<file path="src/rtl/cpu_pkg.sv">
// Shared definitions for the ARM-subset CPU pipeline.
// Holds the data-processing opcodes that never write a register, the
// instruction field offsets, the architectural register numbers the
// writeback stage cares about, the writeback FSM state encoding and the
// write-data source select.
package cpu_pkg;

    // Data-processing opcodes (inst[24:21]) that only set flags
    localparam logic [3:0] OP_TST = 4'b1000;
    localparam logic [3:0] OP_TEQ = 4'b1001;
    localparam logic [3:0] OP_CMP = 4'b1010;
    localparam logic [3:0] OP_CMN = 4'b1011;

    // Instruction field offsets
    localparam int RD_LSB = 12;
    localparam int RN_LSB = 16;

    // Architectural register numbers
    localparam int LR_ADDR = 14;
    localparam int PC_ADDR = 15;

    typedef enum logic [1:0] {
        IDLE       = 2'd0,
        LOAD_WAIT  = 2'd1,
        LOAD_DRAIN = 2'd2
    } wb_state_t;

    // Write-data source for non-load instructions
    typedef enum logic {
        SRC_ALU  = 1'b0,
        SRC_LINK = 1'b1
    } wb_src_t;

    // Flag-setting compare/test ops produce no register result
    function automatic logic is_test_op(input logic [3:0] opcode);
        return (opcode == OP_TST) || (opcode == OP_TEQ) ||
               (opcode == OP_CMP) || (opcode == OP_CMN);
    endfunction

endpackage

</file>
<file path="src/rtl/wb_inst_class.sv">
// Combinational instruction classifier for the writeback stage.
// Ports:
//   inst      - instruction word
//   cond_pass - condition code passed
//   is_load   - instruction is a load (LDR)
//   src       - write-data source for non-load writes (ALU or link)
//   we        - instruction writes the register file
//   addr      - destination register
module wb_inst_class
    import cpu_pkg::*;
#(
    parameter int ADDR_W = 4
) (
    input  logic [31:0]       inst,
    input  logic              cond_pass,
    output logic              is_load,
    output wb_src_t           src,
    output logic              we,
    output logic [ADDR_W-1:0] addr
);

    logic is_mem;
    logic is_store;
    logic is_dp;
    logic is_bl;
    logic dp_writes;
    logic writes;
    logic unused_bits;

    assign is_mem   = (inst[27:26] == 2'b01);
    assign is_load  = is_mem && inst[20];
    assign is_store = is_mem && !inst[20];
    assign is_dp    = (inst[27:26] == 2'b00);
    assign is_bl    = (inst[27:25] == 3'b101) && inst[24];

    assign dp_writes = is_dp && !is_test_op(inst[24:21]);
    assign writes    = (dp_writes || is_load || is_bl) && !is_store;

    assign addr = is_bl ? ADDR_W'(LR_ADDR) : inst[RD_LSB +: ADDR_W];
    assign src  = is_bl ? SRC_LINK : SRC_ALU;

    // PC is owned by fetch, so r15 writes are dropped here
    assign we = cond_pass && writes && (addr != ADDR_W'(PC_ADDR));

    // Condition field and operand fields are not needed for writeback
    assign unused_bits = ^{inst[31:28], inst[19:16], inst[11:0]};

endmodule

</file>
<file path="src/rtl/writeback_reg_r.sv">
// Writeback stage: retires instructions from the memory stage and drives
// the single-cycle register-file write port of the decode stage.
// Non-load results are written one cycle after accept. Loads park the
// stage in LOAD_WAIT (back-pressuring memory) until dmem_rvalid_i; a flush
// during the wait moves to LOAD_DRAIN, which swallows the late response.
// Optional build macro: WB_RETIRE_CNT_EN adds retire_cnt_o, a count of
// instructions completed without flush.
// Ports:
//   clk, rst_n          - clock, async active-low reset
//   valid_i, ready_o    - memory-stage handshake
//   inst_i, cond_pass_i - instruction and its condition result
//   alu_result_i        - execute result
//   pc_plus4_i          - link value for BL
//   dmem_rvalid_i/rdata - load response
//   flush_i             - squash accepted/pending instruction
//   wb_en_o/addr/data   - register-file write port
//   busy_o              - load outstanding (LOAD_WAIT or LOAD_DRAIN)
//   retire_cnt_o        - retired instruction count (WB_RETIRE_CNT_EN)
module writeback_reg_r
    import cpu_pkg::*;
#(
    parameter int DATA_W = 32,
    parameter int ADDR_W = 4
) (
    input  logic              clk,
    input  logic              rst_n,
    input  logic              valid_i,
    output logic              ready_o,
    input  logic [31:0]       inst_i,
    input  logic              cond_pass_i,
    input  logic [DATA_W-1:0] alu_result_i,
    input  logic [DATA_W-1:0] pc_plus4_i,
    input  logic              dmem_rvalid_i,
    input  logic [DATA_W-1:0] dmem_rdata_i,
    input  logic              flush_i,
    output logic              wb_en_o,
    output logic [ADDR_W-1:0] wb_addr_o,
    output logic [DATA_W-1:0] wb_data_o,
`ifdef WB_RETIRE_CNT_EN
    output logic [31:0]       retire_cnt_o,
`endif
    output logic              busy_o
);

    wb_state_t         state;
    wb_state_t         state_nxt;

    logic              cls_load;
    wb_src_t           cls_src;
    logic              cls_we;
    logic [ADDR_W-1:0] cls_addr;

    // Write intent of the load in flight
    logic              pend_we;
    logic [ADDR_W-1:0] pend_addr;

    logic              accept;
    logic              take;       // accepted and not squashed
    logic              load_done;  // load response for a live load

    wb_inst_class #(
        .ADDR_W(ADDR_W)
    ) u_class (
        .inst     (inst_i),
        .cond_pass(cond_pass_i),
        .is_load  (cls_load),
        .src      (cls_src),
        .we       (cls_we),
        .addr     (cls_addr)
    );

    assign accept    = valid_i && ready_o;
    assign take      = accept && !flush_i;
    assign load_done = (state == LOAD_WAIT) && dmem_rvalid_i && !flush_i;

    // State register
    always_ff @(posedge clk or negedge rst_n) begin
        if (!rst_n) begin
            state <= IDLE;
        end else begin
            state <= state_nxt;
        end
    end

    // Next-state logic
    always_comb begin
        state_nxt = state;
        case (state)
            IDLE: begin
                if (take && cls_load) begin
                    state_nxt = LOAD_WAIT;
                end
            end
            LOAD_WAIT: begin
                // rvalid wins: with a same-cycle flush the data is simply dropped
                if (dmem_rvalid_i) begin
                    state_nxt = IDLE;
                end else if (flush_i) begin
                    state_nxt = LOAD_DRAIN;
                end
            end
            LOAD_DRAIN: begin
                if (dmem_rvalid_i) begin
                    state_nxt = IDLE;
                end
            end
            default: state_nxt = IDLE;
        endcase
    end

    // State-decoded outputs; ready never depends on valid_i
    always_comb begin
        ready_o = 1'b0;
        busy_o  = 1'b0;
        case (state)
            IDLE:       ready_o = 1'b1;
            LOAD_WAIT:  busy_o  = 1'b1;
            LOAD_DRAIN: busy_o  = 1'b1;
            default:    ready_o = 1'b0;
        endcase
    end

    // Pending load bookkeeping
    always_ff @(posedge clk or negedge rst_n) begin
        if (!rst_n) begin
            pend_we   <= 1'b0;
            pend_addr <= '0;
        end else if (take && cls_load) begin
            pend_we   <= cls_we;
            pend_addr <= cls_addr;
        end
    end

    // Register-file write port: wb_en_o is a one-cycle pulse, address and
    // data hold their last written values between writes
    always_ff @(posedge clk or negedge rst_n) begin
        if (!rst_n) begin
            wb_en_o   <= 1'b0;
            wb_addr_o <= '0;
            wb_data_o <= '0;
        end else begin
            wb_en_o <= 1'b0;
            if (take && !cls_load && cls_we) begin
                wb_en_o   <= 1'b1;
                wb_addr_o <= cls_addr;
                wb_data_o <= (cls_src == SRC_LINK) ? pc_plus4_i : alu_result_i;
            end else if (load_done && pend_we) begin
                wb_en_o   <= 1'b1;
                wb_addr_o <= pend_addr;
                wb_data_o <= dmem_rdata_i;
            end
        end
    end

`ifdef WB_RETIRE_CNT_EN
    // Loads retire when their data arrives; everything else on accept
    always_ff @(posedge clk or negedge rst_n) begin
        if (!rst_n) begin
            retire_cnt_o <= '0;
        end else if ((take && !cls_load) || load_done) begin
            retire_cnt_o <= retire_cnt_o + 32'd1;
        end
    end
`endif

endmodule

</file>
<file path="config.mk">
export PLATFORM = ihp-sg13g2
export DESIGN_NAME = writeback_reg_r
export DESIGN_NICKNAME = d
export VERILOG_FILES = /design/src/rtl/cpu_pkg.sv /design/src/rtl/wb_inst_class.sv /design/src/rtl/writeback_reg_r.sv
export SDC_FILE = /design/constraint.sdc
export NUM_CORES = 1
export LEC_CHECK = 0
export BUFFER_PORTS_ARGS = -buffer_cell sg13g2_buf_4
export CAP_MARGIN = 30
export CORE_ASPECT_RATIO = 1.5
export CORE_MARGIN = 20
export CORE_UTILIZATION = 25
export DETAILED_ROUTE_END_ITERATION = 10
export GPL_TIMING_DRIVEN = 0
export PLACE_DENSITY = 0.51
export SYNTH_ARGS = -nofsm -noshare
export SYNTH_HDL_FRONTEND = slang
export SYNTH_SLANG_ARGS = --single-unit
</file>
<file path="constraint.sdc">
create_clock -name clk -period 1.4 [get_ports clk]
set_clock_uncertainty 0.15 [all_clocks]
set_input_delay 0.14 -clock clk [delete_from_list [all_inputs] [get_ports clk]]
set_output_delay 0.14 -clock clk [all_outputs]
set_load 0.005 [all_outputs]
</file>
**Yosys cells after proc, flatten, opt, wreduce, memory -nomap -nowiden**

Cells that the tools add are included.
Widths: inputs -> output; s select.

- Eq/ne operators: 12
- Multiplexer cells: 16
- Reductions and logical operators: 30

Operators by type and width:

| cell | number |
|---|---|
| $mux 32 | 3 |
| $eq 4x4->1 const B | 4 |
| $logic_and 1x1->1 | 15 |
| $mux 4 | 3 |
| $mux 2 | 4 |
| $pmux 2 s3 | 1 |
| $logic_not 1->1 | 5 |
| $logic_or 1x1->1 | 5 |
| $mux 1 | 5 |
| $eq 2x1->1 const B | 2 |
| $logic_not 2->1 | 2 |
| $ne 2x2->1 const B | 2 |
| $ne 4x4->1 const B | 1 |
| $eq 3x3->1 const B | 1 |
| $ne 3x3->1 const B | 1 |
| $reduce_and 3->1 | 1 |
| $eq 2x2->1 const B | 1 |
| $reduce_bool 2->1 | 1 |
| $reduce_or 2->1 | 1 |

- Register bits after elaboration: 44
- Word-level logic and storage cells: 64

**Depth between registers and ports, before layout**

Gate-level depths: netlist of the first run.

- Word-level depth: 13
- Mapped depth: 6

**Cells and area by module**

From an unflattened synthesis of the first run, not the netlist that was laid out.

- Cells, all modules: 198
- Area, all modules: 4659.3 um^2

By module, submodules not included:

| module | instances | cells an instance | area an instance (um^2) | sequential area each (um^2) |
|---|---|---|---|---|
| writeback_reg_r | 1 | 181 | 4499.7 | 2155.5 |
| wb_inst_class | 1 | 17 | 159.6 | 0.0 |

**Least setup slack after synthesis of the first run**

Ideal clock, no wire load.

- Kind: reg2reg
- From: register state[1]
- To: register wb_data_o[10]
- Library setup time: 122 ps
- Data arrival time: 942 ps
- Data required time: 1128 ps
- Path slack: 187 ps
- Cell stages (with the launch flop): 7
- Period minus slack after synthesis: 1213 ps
- Cell sequence: dfrbpq_1 -> nand2b_1 -> nor3_1 -> buf_4 -> buf_8 -> mux2_1 -> mux2_1

- Word-level cells in the longest chain between the ends: 7
- Elaborated cells between the ends (all ways): 12

RTL lines:

| what | line | text |
|---|---|---|
| from (decl) | writeback_reg_r.sv:45 | `wb_state_t state;` |
| from (signal assigned) | writeback_reg_r.sv:81 | `state <= state_nxt;` |
| $logic_not 2->1 | writeback_reg_r.sv:115 | `case (state)` |
| $mux 1 | writeback_reg_r.sv:115 |  |
| $logic_and 1x1->1 | writeback_reg_r.sv:72 | `assign accept = valid_i && ready_o;` |
| $logic_and 1x1->1 | writeback_reg_r.sv:73 | `assign take = accept && !flush_i;` |
| $logic_and 1x1->1 (2 in series) | writeback_reg_r.sv:143 | `if (take && !cls_load && cls_we) begin` |
| $mux 32 / $reduce_bool 2->1 (equally long branches) | n/a |  |
| to (signal assigned) | writeback_reg_r.sv:146 | `wb_data_o <= (cls_src == SRC_LINK) ? pc_plus4_i : alu_result_i;` |
| to (signal assigned) | writeback_reg_r.sv:150 | `wb_data_o <= dmem_rdata_i;` |
| to (decl) | writeback_reg_r.sv:38 | `output logic [DATA_W-1:0] wb_data_o,` |

Several ways; a longest one is shown, not always the timed one.
A chain may end at the register's enable or synchronous reset.

**Final worst setup path of the first run**

- From: input cond_pass_i
- To: register wb_data_o[18]

- Word-level cells in the longest chain between the ends: 4
- Elaborated cells between the ends (all ways): 5

RTL lines:

| what | line | text |
|---|---|---|
| from (decl) | writeback_reg_r.sv:30 | `input logic cond_pass_i,` |
| $logic_and 1x1->1 (*) (2 in series) | wb_inst_class.sv:43 | `assign we = cond_pass && writes && (addr != ADDR_W'(PC_ADDR));` |
| $logic_and 1x1->1 (*) | writeback_reg_r.sv:143 |  |
| $mux 32 / $reduce_bool 2->1 (equally long branches) | n/a |  |

Every way passes the cells marked *; elsewhere a longest branch is shown, timed or not.

==> out/qor.log, run 1 <==
INFO  global_route   antenna_found_initial=0
INFO  logic_synthesis postSynthAreaPerCell=23.9squm
INFO  run_status     status=complete, no violations
INFO  final_layout   post_layout_nonfiller_instances=389
INFO  die            floorplan.die.width=151microns
INFO  pwr            switching_share=17.5%
INFO  worst_setup_path crit_path_max_fanout=8
INFO  timing         finalSetupViolations=0
INFO  logic_synthesis mappedNetlistArea=0.00462sqmm
INFO  drt            routed-wl-metal4=10microns
INFO  global_route   global_route.overflow_total=0
INFO  timing         maxClockFrequency=745MHz
INFO  worst_setup_path critical_path_required_time=1300ps
INFO  logic_synthesis syn-instance-count=193
INFO  logic_synthesis synth_fp_nets=327
INFO  worst_setup_path worst_setup_path_end_kind=register
INFO  worst_setup_path critical_path.top_delay_family=buffers and inverters
INFO  drt            routed_wire_length_per_instance=33.4microns
INFO  timing         worst_slew_margin_rel=82.9%
INFO  cts            tritoncts=done
INFO  timing         worst_margin_slew=429ps
INFO  final_layout   antennaDiodeCount=0
INFO  pwr            comb_power_share=26.6%
INFO  global_route   first_global_vias=2407
INFO  logic_synthesis yosys.cell_types.count=21
INFO  drt            route.detailed.drc=0
INFO  drt            metal3_length=6100microns
INFO  die            fp.dieArea=0.0312sqmm
INFO  logic_synthesis yosys_warnings=1
INFO  timing         tns_setup=0ps
INFO  timing         timing_hold_violations_final=0
INFO  logic_synthesis post-synth-top-area-cell=sg13g2_dfrbpq_1
INFO  final_layout   layout.nets=521
INFO  drt            routed_via_density=5.18
INFO  logic_synthesis synthMostInstantiatedCell=sg13g2_mux2_1
INFO  die            floorplan.die.height=207microns
INFO  final_layout   layout-drive-gt1-share=49.9%
INFO  global_route   wire_length_of_the_first_global_routing_pass=18700microns
INFO  logic_synthesis post-synth-top-area-fraction=46.6%
INFO  worst_setup_path critical_path.max_stage_delay=350ps
INFO  timing         final.period_utilization=95.9%
INFO  worst_setup_path worstPathBufferInverterCount=6
INFO  drt            detail_route.first_pass.iterations=2
INFO  cts            htree_num_levels=3
INFO  cts            clockBufferDepth=2
INFO  pwr            cellInternalPower=3.53mW
INFO  run            cap_violations=0
INFO  drt            detailedRoute.firstIterationViolations=33
INFO  logic_synthesis yosys_most_used_dff=sg13g2_dfrbpq_1
INFO  die            taps=0
INFO  cts            numCtsBuffers=9
INFO  timing         unrepaired_setup_endpoints_after_global_routing=no
INFO  timing         layout_min_cycle_time=1340ps
INFO  logic_synthesis ys_seq_elements=44
INFO  placed_design  place.detailed.instances=363
INFO  min_path       hold_path_class=in -> reg
INFO  worst_setup_path setup.worst_path.class=in -> reg
INFO  placed_design  dpl.hpwl=11000microns
INFO  cts            cts_sinks=44
INFO  global_route   track_usage=5.73%
INFO  pwr            seqPwrFrac=54.5%
INFO  timing         report.final.slew_viol_count=0
INFO  worst_setup_path crit_arrival=1250ps
INFO  pwr            p_leak=722nW
INFO  placed_design  buffer_ports.inserted=150
INFO  logic_synthesis yosys-top-cells-area=sg13g2_dfrbpq_1 (47%), sg13g2_mux2_1 (40%), sg13g2_buf_8 (3.1%)
INFO  pwr            share_clk_of_total_power=18.9%
INFO  final_layout   relative_area_change_from_synthesis_to_final_layout=61.2%
INFO  die            std_cell_rows=43
INFO  die            initial_core_util=25.8%
INFO  cts            clock_tree.root_cell=sg13g2_buf_8
INFO  cts            clk_transition_reported_paths=30ps
INFO  drt            metal2Wirelength=6890microns
INFO  drt            ant_nets=0
INFO  worst_setup_path cpMaxStageDelayCell=sg13g2_dlygate4sd3_1
INFO  worst_setup_path worst_setup_path_start_kind=input pin
INFO  worst_setup_path cpMostUsedCell=sg13g2_buf_4
INFO  global_route   grt_max_degree=9
INFO  pwr            power.density=574mW/mm^2
INFO  logic_synthesis synth-seq-area-share=46.6%
INFO  pwr            power.switching=0.751mW
INFO  drt            vias=2016
INFO  placed_design  gp_congestion=0.545
INFO  die            coreArea=0.0179sqmm
INFO  timing         drv_fanout=0
INFO  pwr            max-vdd-ir-drop=4.64mV
INFO  logic_synthesis synth_commonest_cells=sg13g2_mux2_1 (101), sg13g2_dfrbpq_1 (44), sg13g2_mux2_2 (7)
INFO  cts            clk-insertion-delay-late=170ps
INFO  die            ioPinCount=173
INFO  drt            total_detailed_routing_wirelength=13000microns
INFO  worst_setup_path crit_chain=dlygate4sd3_1 > buf_4 > nand4_1 > buf_4 > buf_8 > buf_8 > buf_4 > mux2_1
## sequential cells by signal, indices dropped and copies added, names as in the netlist
name / cells
pend_addr: 4
pend_we: 1
state: 2
wb_addr_o: 4
wb_data_o: 32
wb_en_o: 1
## per-stage QoR
| stage | cell area [sq um] | utilization, % | setup slack, ps | total power [mW] | hold slack, ps |
|---|---|---|---|---|---|
| after floorplan | 4620 | - | 187 | 2.78 | 42.7 |
| after global placement | 6800 | 37.9 | 19.2 | 3.48 | 127 |
| after detailed placement | 6940 | 38.7 | -543 | 3.49 | 129 |
| after CTS | 7420 | 41.3 | 8.93 | 4.35 | 35.5 |
| after global routing | 7450 | 41.5 | 2.71 | 4.48 | 47.1 |
| final | 7450 | 41.5 | 57.0 | 4.28 | 54.4 |
## timing repair
item | 4_1_cts | 5_1_grt
setup buffers | 8 | 5
hold buffers | 3 | 0
hold endpoints to repair | 2 | 0
setup endpoints to repair | 37 | 28
resized for setup | 30 | 3
pin swaps | 0 | 3
## final cells by class
cell class	count	area (sq um)
fillers	1109	10500
repair buffers	184	2590
multi-input cells	136	2270
flip-flops and latches	44	2160
clock buffers	9	212
plain buffers	11	198
clock inverters	4	21.8
inverters	1	5.44
## power by group through the flow
| stage | clock network [mW] | registers [mW] | logic [mW] |
|---|---|---|---|
| final | 0.809 | 2.33 | 1.14 |
| after global placement | 0 | 2.34 | 1.14 |
| after CTS | 0.843 | 2.34 | 1.17 |
| after detailed placement | 0 | 2.35 | 1.15 |
| after floorplan | 0 | 2.32 | 0.455 |
| after global routing | 0.886 | 2.36 | 1.23 |
## cell families (layout without fill, tap and decap cells)
family	count (synthesis)	count (layout)	share of synthesized area [%]
muxes	108	108	42.7
DFF	44	44	46.6
and+or+nand+nor	24	24	5.18
buffers and inverters	13	209	4.71
AOI/OAI and AO/OA	4	4	0.785
## worst register-to-register path, delay by kind of cell (launching register included)
| family | cells | stage delay, ps |
|---|---|---|
| buf+inv | 3 | 290 |
| mux | 2 | 280 |
| simple gates | 2 | 260 |
| flops | 1 | 210 |
## final timing paths
kind	from	end	slack (ps)	cells past startpoint
worst max-delay path	cond_pass_i	wb_data_o[18]	60	8
worst min-delay path	dmem_rvalid_i	state[0]	50	3
worst max register to register	state[1]	wb_data_o[18]	90	7
worst min register to register	pend_we	pend_we	160	2
max in group asynchronous	rst_n	wb_data_o[5]	620	3
min in group asynchronous	rst_n	wb_data_o[25]	160	2
## placed cells by master, fill, tap and decap left out, types with 3 or more instances in the layout
cell type / n
sg13g2_buf_4: 157
sg13g2_mux2_2: 7
sg13g2_nand2b_1: 4
sg13g2_inv_1: 5
sg13g2_buf_2: 4
sg13g2_dlygate4sd3_1: 3
sg13g2_buf_1: 19
sg13g2_dfrbpq_1: 42
sg13g2_mux2_1: 101
sg13g2_or2_1: 4
sg13g2_o21ai_1: 3
sg13g2_buf_8: 21
## per-layer routing
metal	GRT usage, %	part of all wire [%]	up-vias
Metal5	0	0	-
Metal4	0	0.077	0
Metal3	9.42	47	2
Metal2	13.9	53	882
Metal1	-	-	1132
Note: power is estimated with default switching activity, not from simulation.
==> run 2: changes to the inputs <==
--- a/config.mk
+++ b/config.mk
@@ -5,14 +5,14 @@
 export SDC_FILE = /design/constraint.sdc
 export NUM_CORES = 1
 export LEC_CHECK = 0
-export BUFFER_PORTS_ARGS = -buffer_cell sg13g2_buf_4
 export CAP_MARGIN = 30
 export CORE_ASPECT_RATIO = 1.5
 export CORE_MARGIN = 20
 export CORE_UTILIZATION = 25
 export DETAILED_ROUTE_END_ITERATION = 10
+export DONT_BUFFER_PORTS = 1
 export GPL_TIMING_DRIVEN = 0
-export PLACE_DENSITY = 0.51
+export PLACE_DENSITY = 0.42
 export SYNTH_ARGS = -nofsm -noshare
 export SYNTH_HDL_FRONTEND = slang
 export SYNTH_SLANG_ARGS = --single-unit
==> out/qor.log, run 2 (synthesis results as in run 1) <==
INFO  placed_design  gp_congestion=0.549
INFO  drt            detail_route.first_pass.iterations=4
INFO  final_layout   filler_cell_count=1176
INFO  final_layout   layout_top_registers=wb_data_o x32, pend_addr x4, wb_addr_o x4
INFO  global_route   wire_length_of_the_first_global_routing_pass=16100microns
INFO  final_layout   layout.nets=360
INFO  worst_setup_path crit_path_max_fanout=8
INFO  drt            routed_via_density=6.68
INFO  timing         timing_hold_violations_final=0
INFO  die            floorplan.die.height=207microns
INFO  cts            clock_tree.root_cell=sg13g2_buf_8
INFO  pwr            p_leak=830nW
INFO  timing         report.final.slew_viol_count=0
INFO  pwr            max-vdd-ir-drop=4.35mV
INFO  placed_design  buffer_ports.inserted=0
INFO  worst_setup_path worstPathBufferInverterCount=4
INFO  cts            cts_sinks=44
INFO  die            taps=0
INFO  die            ioPinCount=173
INFO  global_route   global_route.overflow_total=0
INFO  timing         worst_margin_slew=425ps
INFO  timing         worst_slew_margin_rel=83.0%
INFO  global_route   grt_use_metal4=0%
INFO  drt            ant_nets=0
INFO  die            initial_core_util=25.8%
INFO  worst_setup_path crit_chain=nand2b_2 > nor3_2 > buf_8 > buf_16 > buf_8 > buf_8 > mux2_1 > mux2_1
INFO  drt            detailedRoute.firstIterationViolations=51
INFO  final_layout   relative_area_change_from_synthesis_to_final_layout=14.2%
INFO  final_layout   final_cell_mix=sg13g2_mux2_1 (101), sg13g2_dfrbpq_1 (42), sg13g2_buf_8 (20), sg13g2_buf_4 (7), sg13g2_mux2_2 (7)
INFO  final_layout   post-route-cell-area=0.00528sqmm
INFO  cts            htree_num_levels=3
INFO  worst_setup_path worst_setup_path_end_kind=register
INFO  die            std_cell_rows=43
INFO  timing         drv_fanout=1
INFO  worst_setup_path critical_path.top_delay_family=buffers and inverters
INFO  final_layout   core_util_final=29.4%
INFO  run            cap_violations=0
INFO  drt            route.detailed.drc=0
INFO  cts            clk-insertion-delay-late=180ps
INFO  global_route   globalRoute.busiestLayer=Metal2
INFO  pwr            power.density=715mW/mm^2
INFO  pwr            post-layout-total-power=3.77mW
INFO  final_layout   post_layout_nonfiller_instances=228
INFO  global_route   grt_max_degree=45
INFO  final_layout   layout-drive-gt1-share=20.6%
INFO  worst_setup_path cpMostUsedCell=sg13g2_buf_8
INFO  timing         maxClockFrequency=751MHz
INFO  timing         finalSetupViolations=0
INFO  final_layout   largest_register=wb_data_o
INFO  timing         unrepaired_setup_endpoints_after_global_routing=no
INFO  worst_setup_path crit_arrival=1240ps
INFO  global_route   global_route.usage.metal3=8.29%
INFO  drt            vias=1524
INFO  die            floorplan.die.width=151microns
INFO  timing         layout_min_cycle_time=1330ps
INFO  cts            clk_transition_reported_paths=30ps
INFO  cts            numCtsBuffers=9
INFO  global_route   grt_use_metal2=12.7%
INFO  placed_design  dpl.hpwl=9350microns
INFO  die            coreArea=0.0179sqmm
INFO  final_layout   antennaDiodeCount=0
INFO  worst_setup_path rrSetupSlack=70ps
INFO  worst_setup_path critical_path_required_time=1310ps
INFO  final_layout   layout.cells.most_common=sg13g2_mux2_1
INFO  global_route   first_global_vias=1863
INFO  placed_design  place.detailed.instances=205
INFO  drt            routed_wire_length_per_instance=50.8microns
INFO  cts            tritoncts=done
INFO  worst_setup_path worst_setup_path_start_kind=register
INFO  worst_setup_path cpMaxStageDelayCell=sg13g2_dfrbpq_2
INFO  timing         tns_setup=0ps
INFO  worst_setup_path critical_path.max_stage_delay=210ps
INFO  worst_setup_path setup.worst_path.class=reg -> reg
INFO  placed_design  placedInstanceArea=0.00471sqmm
INFO  cts            clockBufferDepth=2
INFO  min_path       hold_path_class=in -> reg
INFO  timing         final.period_utilization=95.1%
INFO  run_status     violations=max-fanout violations
INFO  global_route   track_usage=5.14%
INFO  run_status     status=finished with violations
INFO  die            fp.dieArea=0.0312sqmm
INFO  global_route   antenna_found_initial=0
INFO  final_layout   largest_register_ff_count=32
INFO  drt            total_detailed_routing_wirelength=11600microns
[run 2: changes by cell type in the layout (fill, tap and decap cells not counted)]
| cell | delta |
|---|---|
| sg13g2_buf_16 | +2 |
| sg13g2_nand2b_2 | +1 |
| sg13g2_dlygate4sd3_1 | +2 |
| sg13g2_nand2b_1 | -1 |
| sg13g2_buf_1 | -15 |
| sg13g2_buf_8 | -1 |
| sg13g2_buf_2 | +1 |
| sg13g2_buf_4 | -150 |
[run 2: layer usage]
layer   routed length [microns]  vias up
Metal1                        -      808
Metal2                     6290      712
Metal3                     5290        4
Metal4                       14        0
Metal5                        0        -
[run 2: final timing paths]
check,from,to,depth (start not counted)
worst max-delay path,state[1],wb_data_o[15],8
worst min-delay path,inst_i[12],wb_addr_o[0],2
worst max register to register,state[1],wb_data_o[15],8
worst min register to register,pend_we,pend_we,2
max in group asynchronous,rst_n,wb_data_o[25],1
min in group asynchronous,rst_n,wb_data_o[6],1
[run 2: repair_timing]
item | CTS | global route
gates cloned | 0 | 0
endpoints found under the setup margin | 35 | 26
setup buffers | 2 | 2
hold buffers | 5 | 1
pin swaps | 0 | 2
resized for setup | 26 | 8
hold endpoints to repair | 47 | 44
[run 2: layout make-up]
type | count | area [sq um] | area share [%]
Sequential cell | 44 | 2160 | 40.9
Clock buffer | 9 | 212 | 4.02
Timing Repair Buffer | 22 | 386 | 7.32
Multi-Input combinational cell | 136 | 2270 | 43.0
Clock inverter | 4 | 21.8 | 0.413
Inverter | 1 | 5.44 | 0.103
Buffer | 12 | 221 | 4.19
[run 2: power breakdown]
group          switching [mW]  internal, mW
Combinational           0.139         0.395
Clock                   0.358         0.481
Sequential              0.195          2.20
[run 2: worst reg2reg max path, delay by kind of cell (launching register included)]
family,cells,stage delay [ps]
buf+inv,4,330
simple gates,2,240
mux,2,280
flops,1,210
[run 2: metrics by stage]
step,worst slack [ps],hold WS [ps]
floorplan,187,42.7
detailed placement,-530,48.7
CTS,3.81,-77.1
finish,69.2,24.7
global route,5.36,4.83
global placement,41.6,47.9
==> run 3: changes to the inputs <==
==> constraint.sdc (replaced) <==
create_clock -name clk -period 1.4 [get_ports clk]
set_clock_uncertainty 0.15 [all_clocks]
set_input_delay 0.21 -clock clk [delete_from_list [all_inputs] [get_ports clk]]
set_output_delay 0.21 -clock clk [all_outputs]
set_load 0.005 [all_outputs]
==> out/qor.log, run 3 (synthesis results as in run 1) <==
INFO  final_layout   core_util_final=29.4%
INFO  placed_design  gp_congestion=0.549
INFO  timing         tns_setup=0ps
INFO  drt            detailedRoute.firstIterationViolations=51
INFO  final_layout   filler_cell_count=1175
INFO  worst_setup_path critical_path.max_stage_delay=210ps
INFO  run            cap_violations=0
INFO  die            floorplan.die.height=207microns
INFO  final_layout   layout.nets=361
INFO  timing         finalSetupViolations=0
INFO  worst_setup_path crit_arrival=1240ps
INFO  cts            htree_num_levels=3
INFO  final_layout   largest_register=wb_data_o
INFO  global_route   wire_length_of_the_first_global_routing_pass=16300microns
INFO  drt            metal2Wirelength=6370microns
INFO  die            floorplan.die.width=151microns
INFO  timing         layout_min_cycle_time=1330ps
INFO  worst_setup_path crit_path_max_fanout=8
INFO  timing         drv_fanout=0
INFO  worst_setup_path worst_setup_path_start_kind=register
INFO  final_layout   post_layout_nonfiller_instances=229
INFO  worst_setup_path cpMostUsedCell=sg13g2_buf_8
INFO  cts            cts_sinks=44
INFO  pwr            max-vdd-ir-drop=4.30mV
INFO  timing         final_critical_path_setup_slack=70.3ps
INFO  timing         worst_margin_slew=429ps
INFO  timing         fin_worst_hold_slack=-11.4ps
INFO  final_layout   final_cell_mix=sg13g2_mux2_1 (101), sg13g2_dfrbpq_1 (42), sg13g2_buf_8 (21)
INFO  timing         unrepaired_setup_endpoints_after_global_routing=no
INFO  die            std_cell_rows=43
INFO  cts            clk-insertion-delay-late=180ps
INFO  timing         report.final.slew_viol_count=0
INFO  timing         timing_hold_violations_final=11
INFO  timing         final.period_utilization=95.0%
INFO  drt            metal3_length=5330microns
INFO  drt            detail_route.first_pass.iterations=4
INFO  cts            clk_transition_reported_paths=30ps
INFO  drt            route.detailed.drc=0
INFO  drt            maxUsedRoutingLayer=Metal4
INFO  cts            clockBufferDepth=2
INFO  drt            routed-wl-metal4=19microns
INFO  final_layout   antennaDiodeCount=0
INFO  placed_design  place.detailed.instances=205
INFO  worst_setup_path crit_path_start=state[1]
INFO  global_route   global_route.overflow_total=0
INFO  timing         maxClockFrequency=752MHz
INFO  drt            ant_nets=0
INFO  placed_design  placedInstanceArea=0.00471sqmm
INFO  placed_design  post-place-ws=-530ps
INFO  die            coreArea=0.0179sqmm
INFO  pwr            p_leak=830nW
INFO  worst_setup_path setup.worst_path.class=reg -> reg
INFO  final_layout   post-route-cell-area=0.00528sqmm
INFO  die            fp.dieArea=0.0312sqmm
INFO  timing         worst_slew_margin_rel=82.9%
INFO  cts            tritoncts=done
INFO  final_layout   layout_top_registers=wb_data_o x32, pend_addr x4, wb_addr_o x4
INFO  worst_setup_path cpMaxStageDelayCell=sg13g2_dfrbpq_2
INFO  final_layout   layout.cells.most_common=sg13g2_mux2_1
INFO  worst_setup_path critical_path.top_delay_family=buffers and inverters
INFO  drt            routed_wire_length_per_instance=51.2microns
INFO  final_layout   largest_register_ff_count=32
INFO  drt            vias=1530
INFO  final_layout   relative_area_change_from_synthesis_to_final_layout=14.3%
INFO  global_route   track_usage=5.21%
INFO  run_status     status=finished with violations
INFO  pwr            power.density=711mW/mm^2
INFO  worst_setup_path critical_path_required_time=1310ps
INFO  pwr            post-layout-total-power=3.76mW
INFO  cts            clock_tree.root_cell=sg13g2_buf_8
INFO  worst_setup_path r2r-start=state[1]
INFO  drt            routed_via_density=6.68
INFO  placed_design  buffer_ports.inserted=0
INFO  worst_setup_path worstPathBufferInverterCount=4
INFO  worst_setup_path worst_setup_path_end_kind=register
INFO  drt            total_detailed_routing_wirelength=11700microns
INFO  die            taps=0
INFO  run_status     violations=negative hold slack
INFO  min_path       hold_path_class=in -> async
INFO  global_route   antenna_found_initial=0
INFO  global_route   first_global_vias=1880
INFO  cts            numCtsBuffers=9
INFO  final_layout   layout-drive-gt1-share=20.1%
INFO  die            initial_core_util=25.8%
INFO  die            ioPinCount=173
INFO  worst_setup_path crit_chain=nand2b_2 > nor3_2 > buf_8 > buf_16 > buf_8 > buf_8 > mux2_1 > mux2_1
INFO  placed_design  dpl.hpwl=9350microns
INFO  global_route   grt_max_degree=39
-- run 3: changes by cell type in the layout (fill, tap and decap cells not counted) --
cell | before | now
sg13g2_buf_2 | 5 | 4
sg13g2_dlygate4sd3_1 | 5 | 7
sg13g2_buf_16 | 2 | 1
sg13g2_buf_8 | 20 | 21
-- run 3: worst paths after layout --
path / end / cells after the start / slack, ps
setup / recovery: wb_data_o[15] / 8 / 70
hold / removal: wb_data_o[11] / 0 / -10
setup reg to reg: wb_data_o[15] / 8 / 70
hold reg to reg: pend_addr[1] / 1 / 170
max in group asynchronous: wb_data_o[3] / 1 / 590
min in group clk: state[0] / 2 / 30
-- run 3: final cells by class --
cell class	instances	area [sq um]	area share, %
Inverter	1	5.44	0.103
Sequential cell	44	2160	40.9
Buffer	12	221	4.19
Clock buffer	9	212	4.02
Multi-Input combinational cell	136	2270	43.0
Clock inverter	4	21.8	0.412
Timing Repair Buffer	23	388	7.35
-- run 3: repair_timing --
item                       CTS  global route
setup endpoints to repair   37            24
hold endpoints to repair     3             0
resized for setup           29             7
setup buffers                2             2
hold buffers                 7             0
pin swaps                    0             2
-- run 3: where the power goes --
group / internal (mW) / switching (mW)
Combinational: 0.395 / 0.126
Sequential: 2.21 / 0.194
Clock: 0.481 / 0.354
Total: 3.08 / 0.675
-- run 3: per-layer routing --
metal   track usage [%]  up-vias
Metal1                -      811
Metal2             12.9      713
Metal3             8.34        6
Metal4                0        0
Metal5                0        -
